### config.mk
export PLATFORM = asap7
export DESIGN_NAME = bitstream_decoder
export DESIGN_NICKNAME = d
export VERILOG_FILES = /design/src/rtl/bitstream_decoder.sv
export SDC_FILE = /design/constraint.sdc
export NUM_CORES = 1
export LEC_CHECK = 0
export BUFFER_PORTS_ARGS = -buffer_cell BUFx2_ASAP7_75t_R
export CORE_MARGIN = 0.75
export CORE_UTILIZATION = 35
export CORNER = TC
export CTS_CLUSTER_DIAMETER = 15
export DETAILED_ROUTE_END_ITERATION = 10
export PLACE_DENSITY_LB_ADDON = 0.25
export SYNTH_ARGS = -nofsm -noshare
export SYNTH_HDL_FRONTEND = slang
export SYNTH_SLANG_ARGS = --single-unit
### constraint.sdc
# times in ps, capacitances in fF
create_clock -name clk -period 540 [get_ports clk]
set_input_delay 27 -clock clk [delete_from_list [all_inputs] [get_ports clk]]
set_output_delay 27 -clock clk [all_outputs]
set_load 2 [all_outputs]
### src/rtl/bitstream_decoder.sv
// Stochastic bitstream decoder: counts ones over windows of 2^N enabled
// samples and presents each saturated N-bit count through a valid/ready
// handshake, with a sticky flag for results overwritten before consumption.
module bitstream_decoder #(
  parameter int unsigned N = 8
) (
  input  logic         clk,
  input  logic         rst,
  input  logic         en,
  input  logic         x,
  input  logic         clear,
  output logic [N-1:0] y,
  output logic         y_valid,
  input  logic         y_ready,
  output logic         overrun
);

  // The ones counter needs one extra bit so that an all-ones window (2^N) is representable.
  localparam int unsigned CW = N + 1;

  logic [N-1:0]  idx_q, idx_d;
  logic [CW-1:0] ones_q, ones_d;
  logic [N-1:0]  y_q, y_d;
  logic          y_valid_q, y_valid_d;
  logic          overrun_q, overrun_d;

  logic          last_c;
  logic          xfer_c;
  logic [CW-1:0] final_c;
  logic [N-1:0]  sat_c;

  // Window bookkeeping: final-sample detect, closing count and its saturation.
  always_comb begin
    last_c  = (idx_q == {N{1'b1}});
    xfer_c  = y_valid_q & y_ready;
    final_c = ones_q + CW'(x);
    sat_c   = final_c[N] ? {N{1'b1}} : final_c[N-1:0];
  end

  // Next state: clear dominates; otherwise handshake, then sampling/completion.
  always_comb begin
    idx_d     = idx_q;
    ones_d    = ones_q;
    y_d       = y_q;
    y_valid_d = y_valid_q;
    overrun_d = overrun_q;

    if (clear) begin
      idx_d     = '0;
      ones_d    = '0;
      y_d       = '0;
      y_valid_d = 1'b0;
      overrun_d = 1'b0;
    end else begin
      // A transfer retires the current result; a completion below may re-arm it.
      if (xfer_c) begin
        y_valid_d = 1'b0;
      end
      if (en) begin
        if (last_c) begin
          idx_d     = '0;
          ones_d    = '0;
          y_d       = sat_c;
          y_valid_d = 1'b1;
          // Overwriting a pending result that is not being accepted is an overrun.
          if (y_valid_q && !y_ready) begin
            overrun_d = 1'b1;
          end
        end else begin
          idx_d  = idx_q + N'(1);
          ones_d = final_c;
        end
      end
    end
  end

  // State registers with asynchronous active-high reset.
  always_ff @(posedge clk or posedge rst) begin
    if (rst) begin
      idx_q     <= '0;
      ones_q    <= '0;
      y_q       <= '0;
      y_valid_q <= 1'b0;
      overrun_q <= 1'b0;
    end else begin
      idx_q     <= idx_d;
      ones_q    <= ones_d;
      y_q       <= y_d;
      y_valid_q <= y_valid_d;
      overrun_q <= overrun_d;
    end
  end

  assign y       = y_q;
  assign y_valid = y_valid_q;
  assign overrun = overrun_q;

endmodule

==> out/metrics.cfg, run 1 <==
[timing]
timing.fmax_mhz=3460
period_needed_ps=289.0
slew_viol_final=0
max-slew-margin-rel_pct=27.94
setup_tns_ps=0
skew_ps=4.815
max_slew.worst_pin.slew_ps=230.6
hold_violations=0
fin_crit_sh_pct=53.52
setup_viol=0
rsz0062_at_grt=false

[die]
start_util_pct=35.79
boundaryPins=16
die_h_um=9.172
die_width_um=9.172
dieArea_um2=84.13
core-area_um2=57.56
num_rows=28

[critical_path]
critPathRequiredTime_ps=575
cp.arrival_ps=324
r2r_cells=5
startpoint_type=flip-flop
worstSetupPathType=flip-flop to flip-flop
worstSetupEndpointType=flip-flop
cp_max_fo=6

[job]
cap_violations=0

[cts]
holdBufCountCts=3
cts_setup_buffers=0
clock_path_buffers=2
cts_buffers=3
clkSinkCount=27
h-tree-depth=1
clkTransAtPathRegs_ps=44
clk_latency_ps=51
cts_tree=done
clockRootBuffer=BUFx2
ctsResizeCount=0

[final_layout]
final_util_pct=42.98
multi_input_area_um2=9.127
nFillCells=307
nNetsFinal=191
antenna_cells=0
layout-drive-gt1-share_pct=23.91
regArea_um2=10.24
finalInstanceArea_um2=24.74
area_delta_synth_final_pct=20.10
fin_cells=240

[placed_design]
gp_congestion=0.5119
place_area_um2=24.23
dp_hpwl_um=283.3
post-place-cells=233
io_buffers=15

[worst_hold_path]
hold_path_depth=3
hold_path.class=input port to flip-flop

[global_route]
first_global_vias=1334
grt_pass1_wl_um=627
grt_overflow_total=0
grt_use_total_pct=5.734
grt_max_degree=28

[routing]
wirelength_um=375
first_pass_iters=2
m3_length_um=191
dr_wl_m4_um=19
wl_per_cell_um=1.563
dr_total_vias=1383
ant_nets=0
drtIter0Drc=43
drc=0
wl_m2_um=155
via_per_inst=5.763

[power]
p_leak_nw=15.97
total_power_mw=0.07206
power_density_nw_per_um2=2912
irDropWorstVdd_mv=0.8517

[synthesis]
synth-seq-cells=27
avgSynthCellArea_um2=0.1482
syn_inst=139
ys_types=25
seq_area_frac_synth_pct=49.68
syn_area_um2=20.60
ys.warnings.count=1

[status]
status=completed

## cells in the mapped netlist (all sizes together)
cell type	n	area (um2)
AO221	4	0.5832
NOR2	4	0.3499
DFFASRHQN	27	10.24
AOI21	4	0.4666
XOR2	3	0.4811
OR5	2	0.2333
AND2	2	0.1750
OAI22	1	0.1458
OR3	11	0.9623
NAND3	1	0.1604
TIEHI	1	0.04374
AO32	6	0.6998
AO21	7	0.6124
AND3	6	0.5249
NOR3	1	0.1604
NAND2	7	0.6124
INV	22	0.9623
XNOR2	4	0.6415
OR4	5	0.5103
OA211	1	0.1166
OA21	4	0.4082
OR2	8	0.6998
BUF	3	0.2333
OAI21	5	0.5832
## power breakdown
part           switching, mW  internal, mW
combinational        0.00683       0.00410
clock                 0.0174       0.00761
sequential           0.00180        0.0343
total                 0.0261        0.0460
## layout by cell type (no fill, tap or decap)
master,synthesis,layout
OA211x2,1,1
AND3x1,6,6
DFFASRHQNx1,27,27
AO21x1,7,7
XNOR2x2,4,4
OR4x1,5,5
OA21x2,4,4
INVx1,22,22
NAND3x1,1,1
BUFx2,2,22
OR3x1,11,11
OAI22x1,1,1
TIEHIx1,1,27
NAND2x1,7,7
NOR2x1,4,4
AOI21x1,4,4
OAI21x1,5,5
AO221x1,4,4
XOR2x2,3,3
OR2x2,8,8
AO32x1,6,6
OR5x1,2,2
AND2x2,2,2
NOR3x1,1,1
## sequential cells by signal, indices dropped and copies added, names as in the netlist
register,flops
overrun,1
y_valid,1
y,8
ones_q,9
idx_q,8
## layer usage
layer  vias to the layer above  share of wire (%)  global-route usage, %
M7                           -                  0                      0
M6                           0                  0                      0
M5                           0                2.1                  1.859
M4                          10                5.1                  1.342
M3                          47                 51                  11.55
M2                         784                 41                  13.00
M1                         542                  -                      -
## worst paths after layout
path,to,slack [ps],start
max,y[2],251,ones_q[5]
min,ones_q[0],5,x
max reg2reg,y[2],251,ones_q[5]
min reg2reg,idx_q[7],55,idx_q[7]
max in group asynchronous,y[7],473,rst
min in group asynchronous,y[6],27,rst
## worst max-delay path, stage by stage, from the launching register on
cell	delay (ps)
DFFASRHQNx1	90
OR4x1	45
OR5x1	49
XNOR2x2	34
NOR2x1	26
AO221x1	29
## cell families (layout without fill, tap and decap cells)
group	count (synthesis)	count (layout)	synth area share, %
AOI/OAI and AO/OA	32	32	17.55
buffers and inverters	25	44	5.803
other	1	27	0.2123
xor gates and xnor gates	7	7	5.449
DFF	27	27	49.68
and+or+nand+nor	47	47	21.30
## metrics by stage
step                hold WS [ps]  setup WS (ps)
finish                     5.198          251.0
global route               4.424          239.5
CTS                        3.843          249.8
detailed placement         54.65          256.7
global placement           53.75          259.9
floorplan                  36.24          269.6
## layout make-up
class	instances	area share [%]
flip-flops and latches	27	41.37
multi-input cells	86	36.89
well taps	56	6.600
repair buffers	18	5.303
tie cells	27	4.773
inverters	22	3.889
clock buffers	4	1.179
Note: power is estimated with default switching activity, not from simulation.
==> run 2: changes to the inputs <==
==> constraint.sdc (replaced) <==
# times in ps, capacitances in fF
create_clock -name clk -period 278 [get_ports clk]
set_input_delay 13.9 -clock clk [delete_from_list [all_inputs] [get_ports clk]]
set_output_delay 13.9 -clock clk [all_outputs]
set_load 2 [all_outputs]
==> run 2 against run 1 <==
Compared with the run above: via count rose by 9.3%; non-clock buffer count up 16; sequential power grew 89%; utilization rose by 2.5 points; clock skew up 0.72 ps; die area is the same; sequential share of layout area decreased by 2.2 points; design area grew 5.7%; critical path depth unchanged; worst hold slack worse by 4.9 ps.
==> out/metrics.cfg, run 2 (same netlist as run 1, synthesis figures left out) <==
[final_layout]
nNetsFinal=207  ; +8.4%
final_cell_mix=27 x DFFASRHQNx1, 27 x TIEHIx1, 25 x BUFx2
largest_register=ones_q
antenna_cells=0  ; unchanged
final_util_pct=45.44  ; +2.5 points
layout-drive-gt1-share_pct=30.50  ; +6.6 points
area_delta_synth_final_pct=26.96
largest_register_ffs=9  ; unchanged

[status]
status=completed

[routing]
dr_total_vias=1511  ; +9.3%
drc=0  ; unchanged
wirelength_um=402  ; +7.2%
ant_nets=0  ; unchanged
first_pass_iters=2  ; unchanged
drtIter0Drc=67  ; +56%
via_per_inst=5.902  ; +2.4%
wl_per_cell_um=1.570  ; +0.50%

[worst_hold_path]
hold_path.class=input port to asynchronous set/reset pin

[timing]
skew_ps=5.538  ; +0.7230 ps
setup_viol=0  ; unchanged
max_slew.worst_pin.slew_ps=85.73  ; -144.9 ps
slew_viol_final=0  ; unchanged
setup_tns_ps=0  ; unchanged
hold_violations=0  ; unchanged
max-slew-margin-rel_pct=73.21  ; +45 points
rsz0062_at_grt=false
timing.fmax_mhz=3744  ; +8.2%
fin_crit_sh_pct=96.08  ; +43 points
period_needed_ps=267.1  ; -21.91 ps

[die]
die_width_um=9.172  ; unchanged
core-area_um2=57.56  ; unchanged
num_rows=28  ; unchanged
start_util_pct=35.79  ; unchanged
die_h_um=9.172  ; unchanged
boundaryPins=16  ; unchanged
dieArea_um2=84.13  ; unchanged

[power]
power_density_nw_per_um2=5609  ; +93%
irDropWorstVdd_mv=2.001  ; +130%
p_leak_nw=18.41  ; +15%
power.internal_mw=0.09077  ; +97%
clockPowerShare_pct=34.9  ; +0.2 points
seqPwrFrac_pct=46.5  ; -3.6 points
comb_power_share_pct=18.5  ; +3.3 points
swShare_pct=38.12  ; +2.0 points
p_switching_mw=0.05592  ; +110%

[placed_design]
dp_hpwl_um=292.2  ; +3.1%
gp_congestion=0.5194  ; +1.5%
io_buffers=15  ; unchanged

[critical_path]
critPathSlowestCell=DFFASRHQNx1
startpoint_type=flip-flop
cp_max_fo=4  ; -2
critPathRequiredTime_ps=317  ; -258 ps
slowest_delay_ps=74  ; -16 ps
worstSetupPathType=flip-flop to flip-flop
worstSetupEndpointType=flip-flop
ff2ff_setup_slack_ps=11  ; -240 ps
path_cells=OR2x2 > OR5x1 > OR3x1 > NAND3x1 > AO32x1
cp.arrival_ps=306  ; -18 ps

[global_route]
grt_overflow_total=0  ; unchanged
grt_pass1_wl_um=679  ; +8.3%
grt_max_degree=28  ; unchanged
first_global_vias=1527  ; +14%
grt_use_total_pct=6.097  ; +0.36 points

[cts]
clock_path_buffers=2  ; unchanged
clk_latency_ps=54  ; +3 ps
cts_buffers=3  ; unchanged
clockRootBuffer=BUFx2
clkSinkCount=27  ; unchanged
cts_tree=done
h-tree-depth=1  ; unchanged
clkTransAtPathRegs_ps=50  ; +5 ps

[job]
cap_violations=0  ; unchanged

-- run 2: cell count changes in the layout (fill, tap and decap cells not counted), sizes merged --
cell and change:
BUF +15, INV +1
-- run 2: critical path, delay by kind of cell, from the launching register on --
| family | cells | cell delay [ps] |
|---|---|---|
| AND/OR/NAND/NOR | 4 | 153 |
| flip-flops | 1 | 74 |
| AO/OA/AOI/OAI | 1 | 26 |
-- run 2: power groups by stage --
stage / sequential [mW] / combinational [mW] / clock [mW]
2_1_floorplan: 0.0722 / 0.0176 / 0
3_3_place_gp: 0.0709 / 0.0252 / 0
3_5_place_dp: 0.0709 / 0.0255 / 0
4_1_cts: 0.0683 / 0.0270 / 0.0523
5_1_grt: 0.0684 / 0.0289 / 0.0558
6_report: 0.0683 / 0.0272 / 0.0512
-- run 2: cell type report --
class                      count  area, um2
fill                         316      31.41
sequential                    27      10.24
multi-input combinational     86      9.185
timing repair buffer          34      2.654
tap                           56      1.633
tie                           27      1.181
inverter                      22     0.9623
clock buffer                   3     0.2187
clock inverter                 1    0.08748
-- run 2: final timing paths --
path                       startpoint   endpoint  depth (start not counted)
setup / recovery            ones_q[1]       y[7]                          5
hold / removal                    rst   idx_q[0]                          4
min in group clk                   en  ones_q[7]                          4
setup reg to reg            ones_q[1]       y[7]                          5
hold reg to reg              idx_q[7]   idx_q[7]                          1
max in group asynchronous         rst  ones_q[0]                          4
-- run 2: stage by stage --
step | instances | hold slack, ps | worst slack (ps) | power (mW) | instance area, um2
after floorplan | 165 | 23.14 | 7.596 | 0.08978 | 21.74
after global placement | 244 | 40.84 | 10.92 | 0.09612 | 25.19
after detailed placement | 244 | 40.96 | 7.434 | 0.09642 | 25.19
after CTS | 255 | 0.03991 | 1.300 | 0.1476 | 26.01
after global routing | 256 | 1.191 | 1.293 | 0.1531 | 26.16
final | 256 | 0.2640 | 10.89 | 0.1467 | 26.16
-- run 2: repair_timing --
action,in CTS,in global routing
setup buffers,0,1
endpoints found under the setup margin,0,4
endpoints found under the hold margin,31,0
resized for setup,0,1
hold buffers,7,0
-- run 2: metal layers --
metal | vias to the layer above | wire (um) | global-route usage (%)
M7 | - | 0 | 0
M5 | 0 | 5 | 1.256
M4 | 10 | 29 | 1.486
M2 | 854 | 159 | 13.46
M3 | 73 | 207 | 13.06
M1 | 574 | - | -
M6 | 0 | 0 | 0
==> run 3: changes to the inputs <==
--- a/config.mk
+++ b/config.mk
@@ -5,6 +5,7 @@
 export SDC_FILE = /design/constraint.sdc
 export NUM_CORES = 1
 export LEC_CHECK = 0
+export ABC_AREA = 1
 export BUFFER_PORTS_ARGS = -buffer_cell BUFx2_ASAP7_75t_R
 export CORE_MARGIN = 0.75
 export CORE_UTILIZATION = 35
==> run 3 against run 2 <==
Compared with the run above: utilization is 2.7 points lower; first-iteration DRC count is 70% lower; clock skew is 0.057 ps lower; highest routed layer unchanged.
==> out/metrics.cfg, run 3 <==
[routing]
via_per_inst=5.225  ; -11%
wl_m2_um=158  ; -0.63%
drc=0  ; unchanged
dr_wl_m4_um=11  ; -62%
first_pass_iters=2  ; unchanged
wirelength_um=359  ; -11%
m3_length_um=180  ; -13%
dr_total_vias=1489  ; -1.5%
wl_per_cell_um=1.260  ; -20%
ant_nets=0  ; unchanged
drtIter0Drc=20  ; -70%

[die]
die_h_um=9.689  ; +5.6%
num_rows=30  ; +7.1%
core-area_um2=66.05  ; +15%
boundaryPins=16  ; unchanged
start_util_pct=35.54  ; -0.25 points
dieArea_um2=93.88  ; +12%
die_width_um=9.689  ; +5.6%

[worst_hold_path]
hold_path.class=input port to flip-flop

[critical_path]
reg2reg_from=ones_q[1]
ff2ff_setup_slack_ps=25  ; +14 ps
cpLargestDelayFamily=simple AND/OR/NAND/NOR gates
slowest_delay_ps=84  ; +11 ps
crit_cells=7  ; +2
worstSetupPathType=flip-flop to flip-flop
critPathRequiredTime_ps=311  ; -6 ps
cp.arrival_ps=286  ; -21 ps
cp_max_fo=9  ; +5
worstSetupEndpointType=flip-flop
startpoint_type=flip-flop
critPathSlowestCell=DFFASRHQNx1
crit_buf_inv=1  ; +1
path_cells=NOR2x1 > INVx2 > NOR3x2 > AOI21x1 > NOR2x2 > NOR2x1 > OAI21x1
r2r_cells=7  ; +2
crit_end=y[6]
timing.rr.end=y[6]
crit_top_cell=NOR2x1
crit_path_start=ones_q[1]

[cts]
h-tree-depth=1  ; unchanged
cts_setup_buffers=0  ; unchanged
clock_path_buffers=2  ; unchanged
clkTransAtPathRegs_ps=47  ; -3 ps
clockRootBuffer=BUFx2
cts_tree=done
cts_buffers=3  ; unchanged
clk_latency_ps=52  ; -2 ps
clkSinkCount=27  ; unchanged

[placed_design]
io_buffers=15  ; unchanged
dp_hpwl_um=281.6  ; -3.6%
gp_congestion=0.5630  ; +8.4%
place_ws_ps=29.09  ; +21.66 ps

[final_layout]
layout_commonest_cell=INVx1
layout-drive-gt1-share_pct=24.00  ; -6.5 points
area_delta_synth_final_pct=20.37
regArea_um2=10.24  ; unchanged
nFillCells=343  ; +8.5%
multi_input_area_um2=11.08  ; +21%
nNetsFinal=232  ; +12%
final_cell_mix=32 x INVx1, 27 x DFFASRHQNx1, 27 x TIEHIx1
antenna_cells=0  ; unchanged
largest_register_ffs=9  ; unchanged
largest_register=ones_q

[global_route]
first_global_vias=1455  ; -4.7%
grt_max_degree=16  ; -43%
grt_overflow_total=0  ; unchanged
grt_use_total_pct=5.281  ; -0.82 points
grt_pass1_wl_um=628  ; -7.5%

[timing]
skew_ps=5.480  ; -0.05721 ps
setup_viol=0  ; unchanged
timing.fmax_mhz=3958  ; +5.7%
max_slew.worst_pin.slew_ps=107.8  ; +22.04 ps
fin_ws_ps=25.36  ; +14.46 ps
rsz0062_at_grt=false
fin_crit_sh_pct=90.88  ; -5.2 points
slew_viol_final=0  ; unchanged
setup_tns_ps=0  ; unchanged
hold_violations=0  ; unchanged
max-slew-margin-rel_pct=66.32  ; -6.9 points
period_needed_ps=252.6  ; -14.46 ps
whs_ps=3.608  ; +3.344 ps

[synthesis]
yosysTopAreaCellShare_pct=43.60  ; -6.1 points
ys.flop_type=DFFASRHQNx1
seq_area_frac_synth_pct=43.60  ; -6.1 points
syn_inst=174  ; +25%
ys_types=28  ; +12%
syn_area_um2=23.47  ; +14%
yosys-top-cells-area=DFFASRHQNx1 44%, NOR2x1 8.9%, NAND2x1 8.2%, OAI21x1 8.0%, INVx1 6.0%
ys.warnings.count=1  ; unchanged
ys_async_sr_fraction_pct=100.0  ; unchanged
synth_common_cells=32 x INVx1, 27 x DFFASRHQNx1, 24 x NOR2x1
yosysTopAreaCell=DFFASRHQNx1
synth-seq-cells=27  ; unchanged
synth_most_common_cell=INVx1
avgSynthCellArea_um2=0.1349  ; -9.0%

[status]
status=completed

[power]
p_leak_nw=19.30  ; +4.8%
power_density_nw_per_um2=6012  ; +7.2%
irDropWorstVdd_mv=2.149  ; +7.4%
total_power_mw=0.1699  ; +16%

[job]
cap_violations=0  ; unchanged

## run 3: cell count changes after synthesis, sizes merged, moves of 3 or more
| cell | previous run | this run |
|---|---|---|
| INV | 22 | 39 |
| OR2 | 8 | 0 |
| AO221 | 4 | 0 |
| XNOR2 | 4 | 1 |
| AO21 | 7 | 2 |
| OAI21 | 5 | 16 |
| NAND2 | 7 | 24 |
| OR3 | 11 | 4 |
| NOR2 | 4 | 27 |
| AO32 | 6 | 3 |
| OR4 | 5 | 1 |
## run 3: worst min-delay path: cells and delay by family
| family | cells | cell delay (ps) |
|---|---|---|
| buffers and inverters | 1 | 20 |
| AND/OR/NAND/NOR | 3 | 45 |
## run 3: timing repair
action | in CTS | in global routing
gates resized for setup | 0 | 0
hold buffers | 7 | 0
hold endpoints to repair | 16 | 0
## run 3: worst min-delay path by stage
| stage | from | endpoint | slack, ps | cells past startpoint |
|---|---|---|---|---|
| after floorplan | y_ready | y_valid | 28 | 2 |
| after global placement | rst | idx_q[7] | 42 | 2 |
| after detailed placement | rst | idx_q[7] | 42 | 2 |
| after CTS | en | idx_q[5] | 2 | 4 |
| after global routing | en | idx_q[5] | 2 | 4 |
| final | en | idx_q[5] | 4 | 4 |
## run 3: cells by family after synthesis
logic type / share of synthesized area, %
compound gates: 14.29
xor+xnor: 3.416
other cells: 0.1863
simple gates: 29.50
buf+inv: 9.006
flops: 43.60
## run 3: cell type report
| cell class | count | share of cell area, % |
|---|---|---|
| tie cells | 27 | 4.180 |
| well taps | 60 | 6.192 |
| flip-flops and latches | 27 | 36.22 |
| repair buffers | 24 | 6.295 |
| clock buffers | 4 | 1.496 |
| inverters | 39 | 6.398 |
| multi-input cells | 104 | 39.22 |
## run 3: metal layers
| layer | vias to the layer above | part of all wire [%] | global-route usage [%] |
|---|---|---|---|
| M1 | 604 | - | - |
| M7 | - | 0 | 0 |
| M6 | 0 | 0 | 0 |
| M4 | 15 | 3.1 | 0.5861 |
| M5 | 0 | 2.8 | 1.694 |
| M3 | 27 | 50 | 10.64 |
| M2 | 843 | 44 | 12.70 |
## run 3: power breakdown
part	leakage (nW)	switching, mW	internal (mW)
Sequential	3.85	0.00537	0.0712
Clock	0.512	0.0351	0.0263
Combinational	14.9	0.0202	0.0118
## run 3: through the flow
| step | instance area (um2) | cells | utilization (%) |
|---|---|---|---|
| 3_3_place_gp | 27.32 | 274 | 41.37 |
| 2_1_floorplan | 24.61 | 200 | - |
| 3_5_place_dp | 27.32 | 274 | 41.37 |
| 4_1_cts | 28.26 | 285 | 42.78 |
| 5_1_grt | 28.26 | 285 | 42.78 |
| 6_report | 28.26 | 285 | 42.78 |
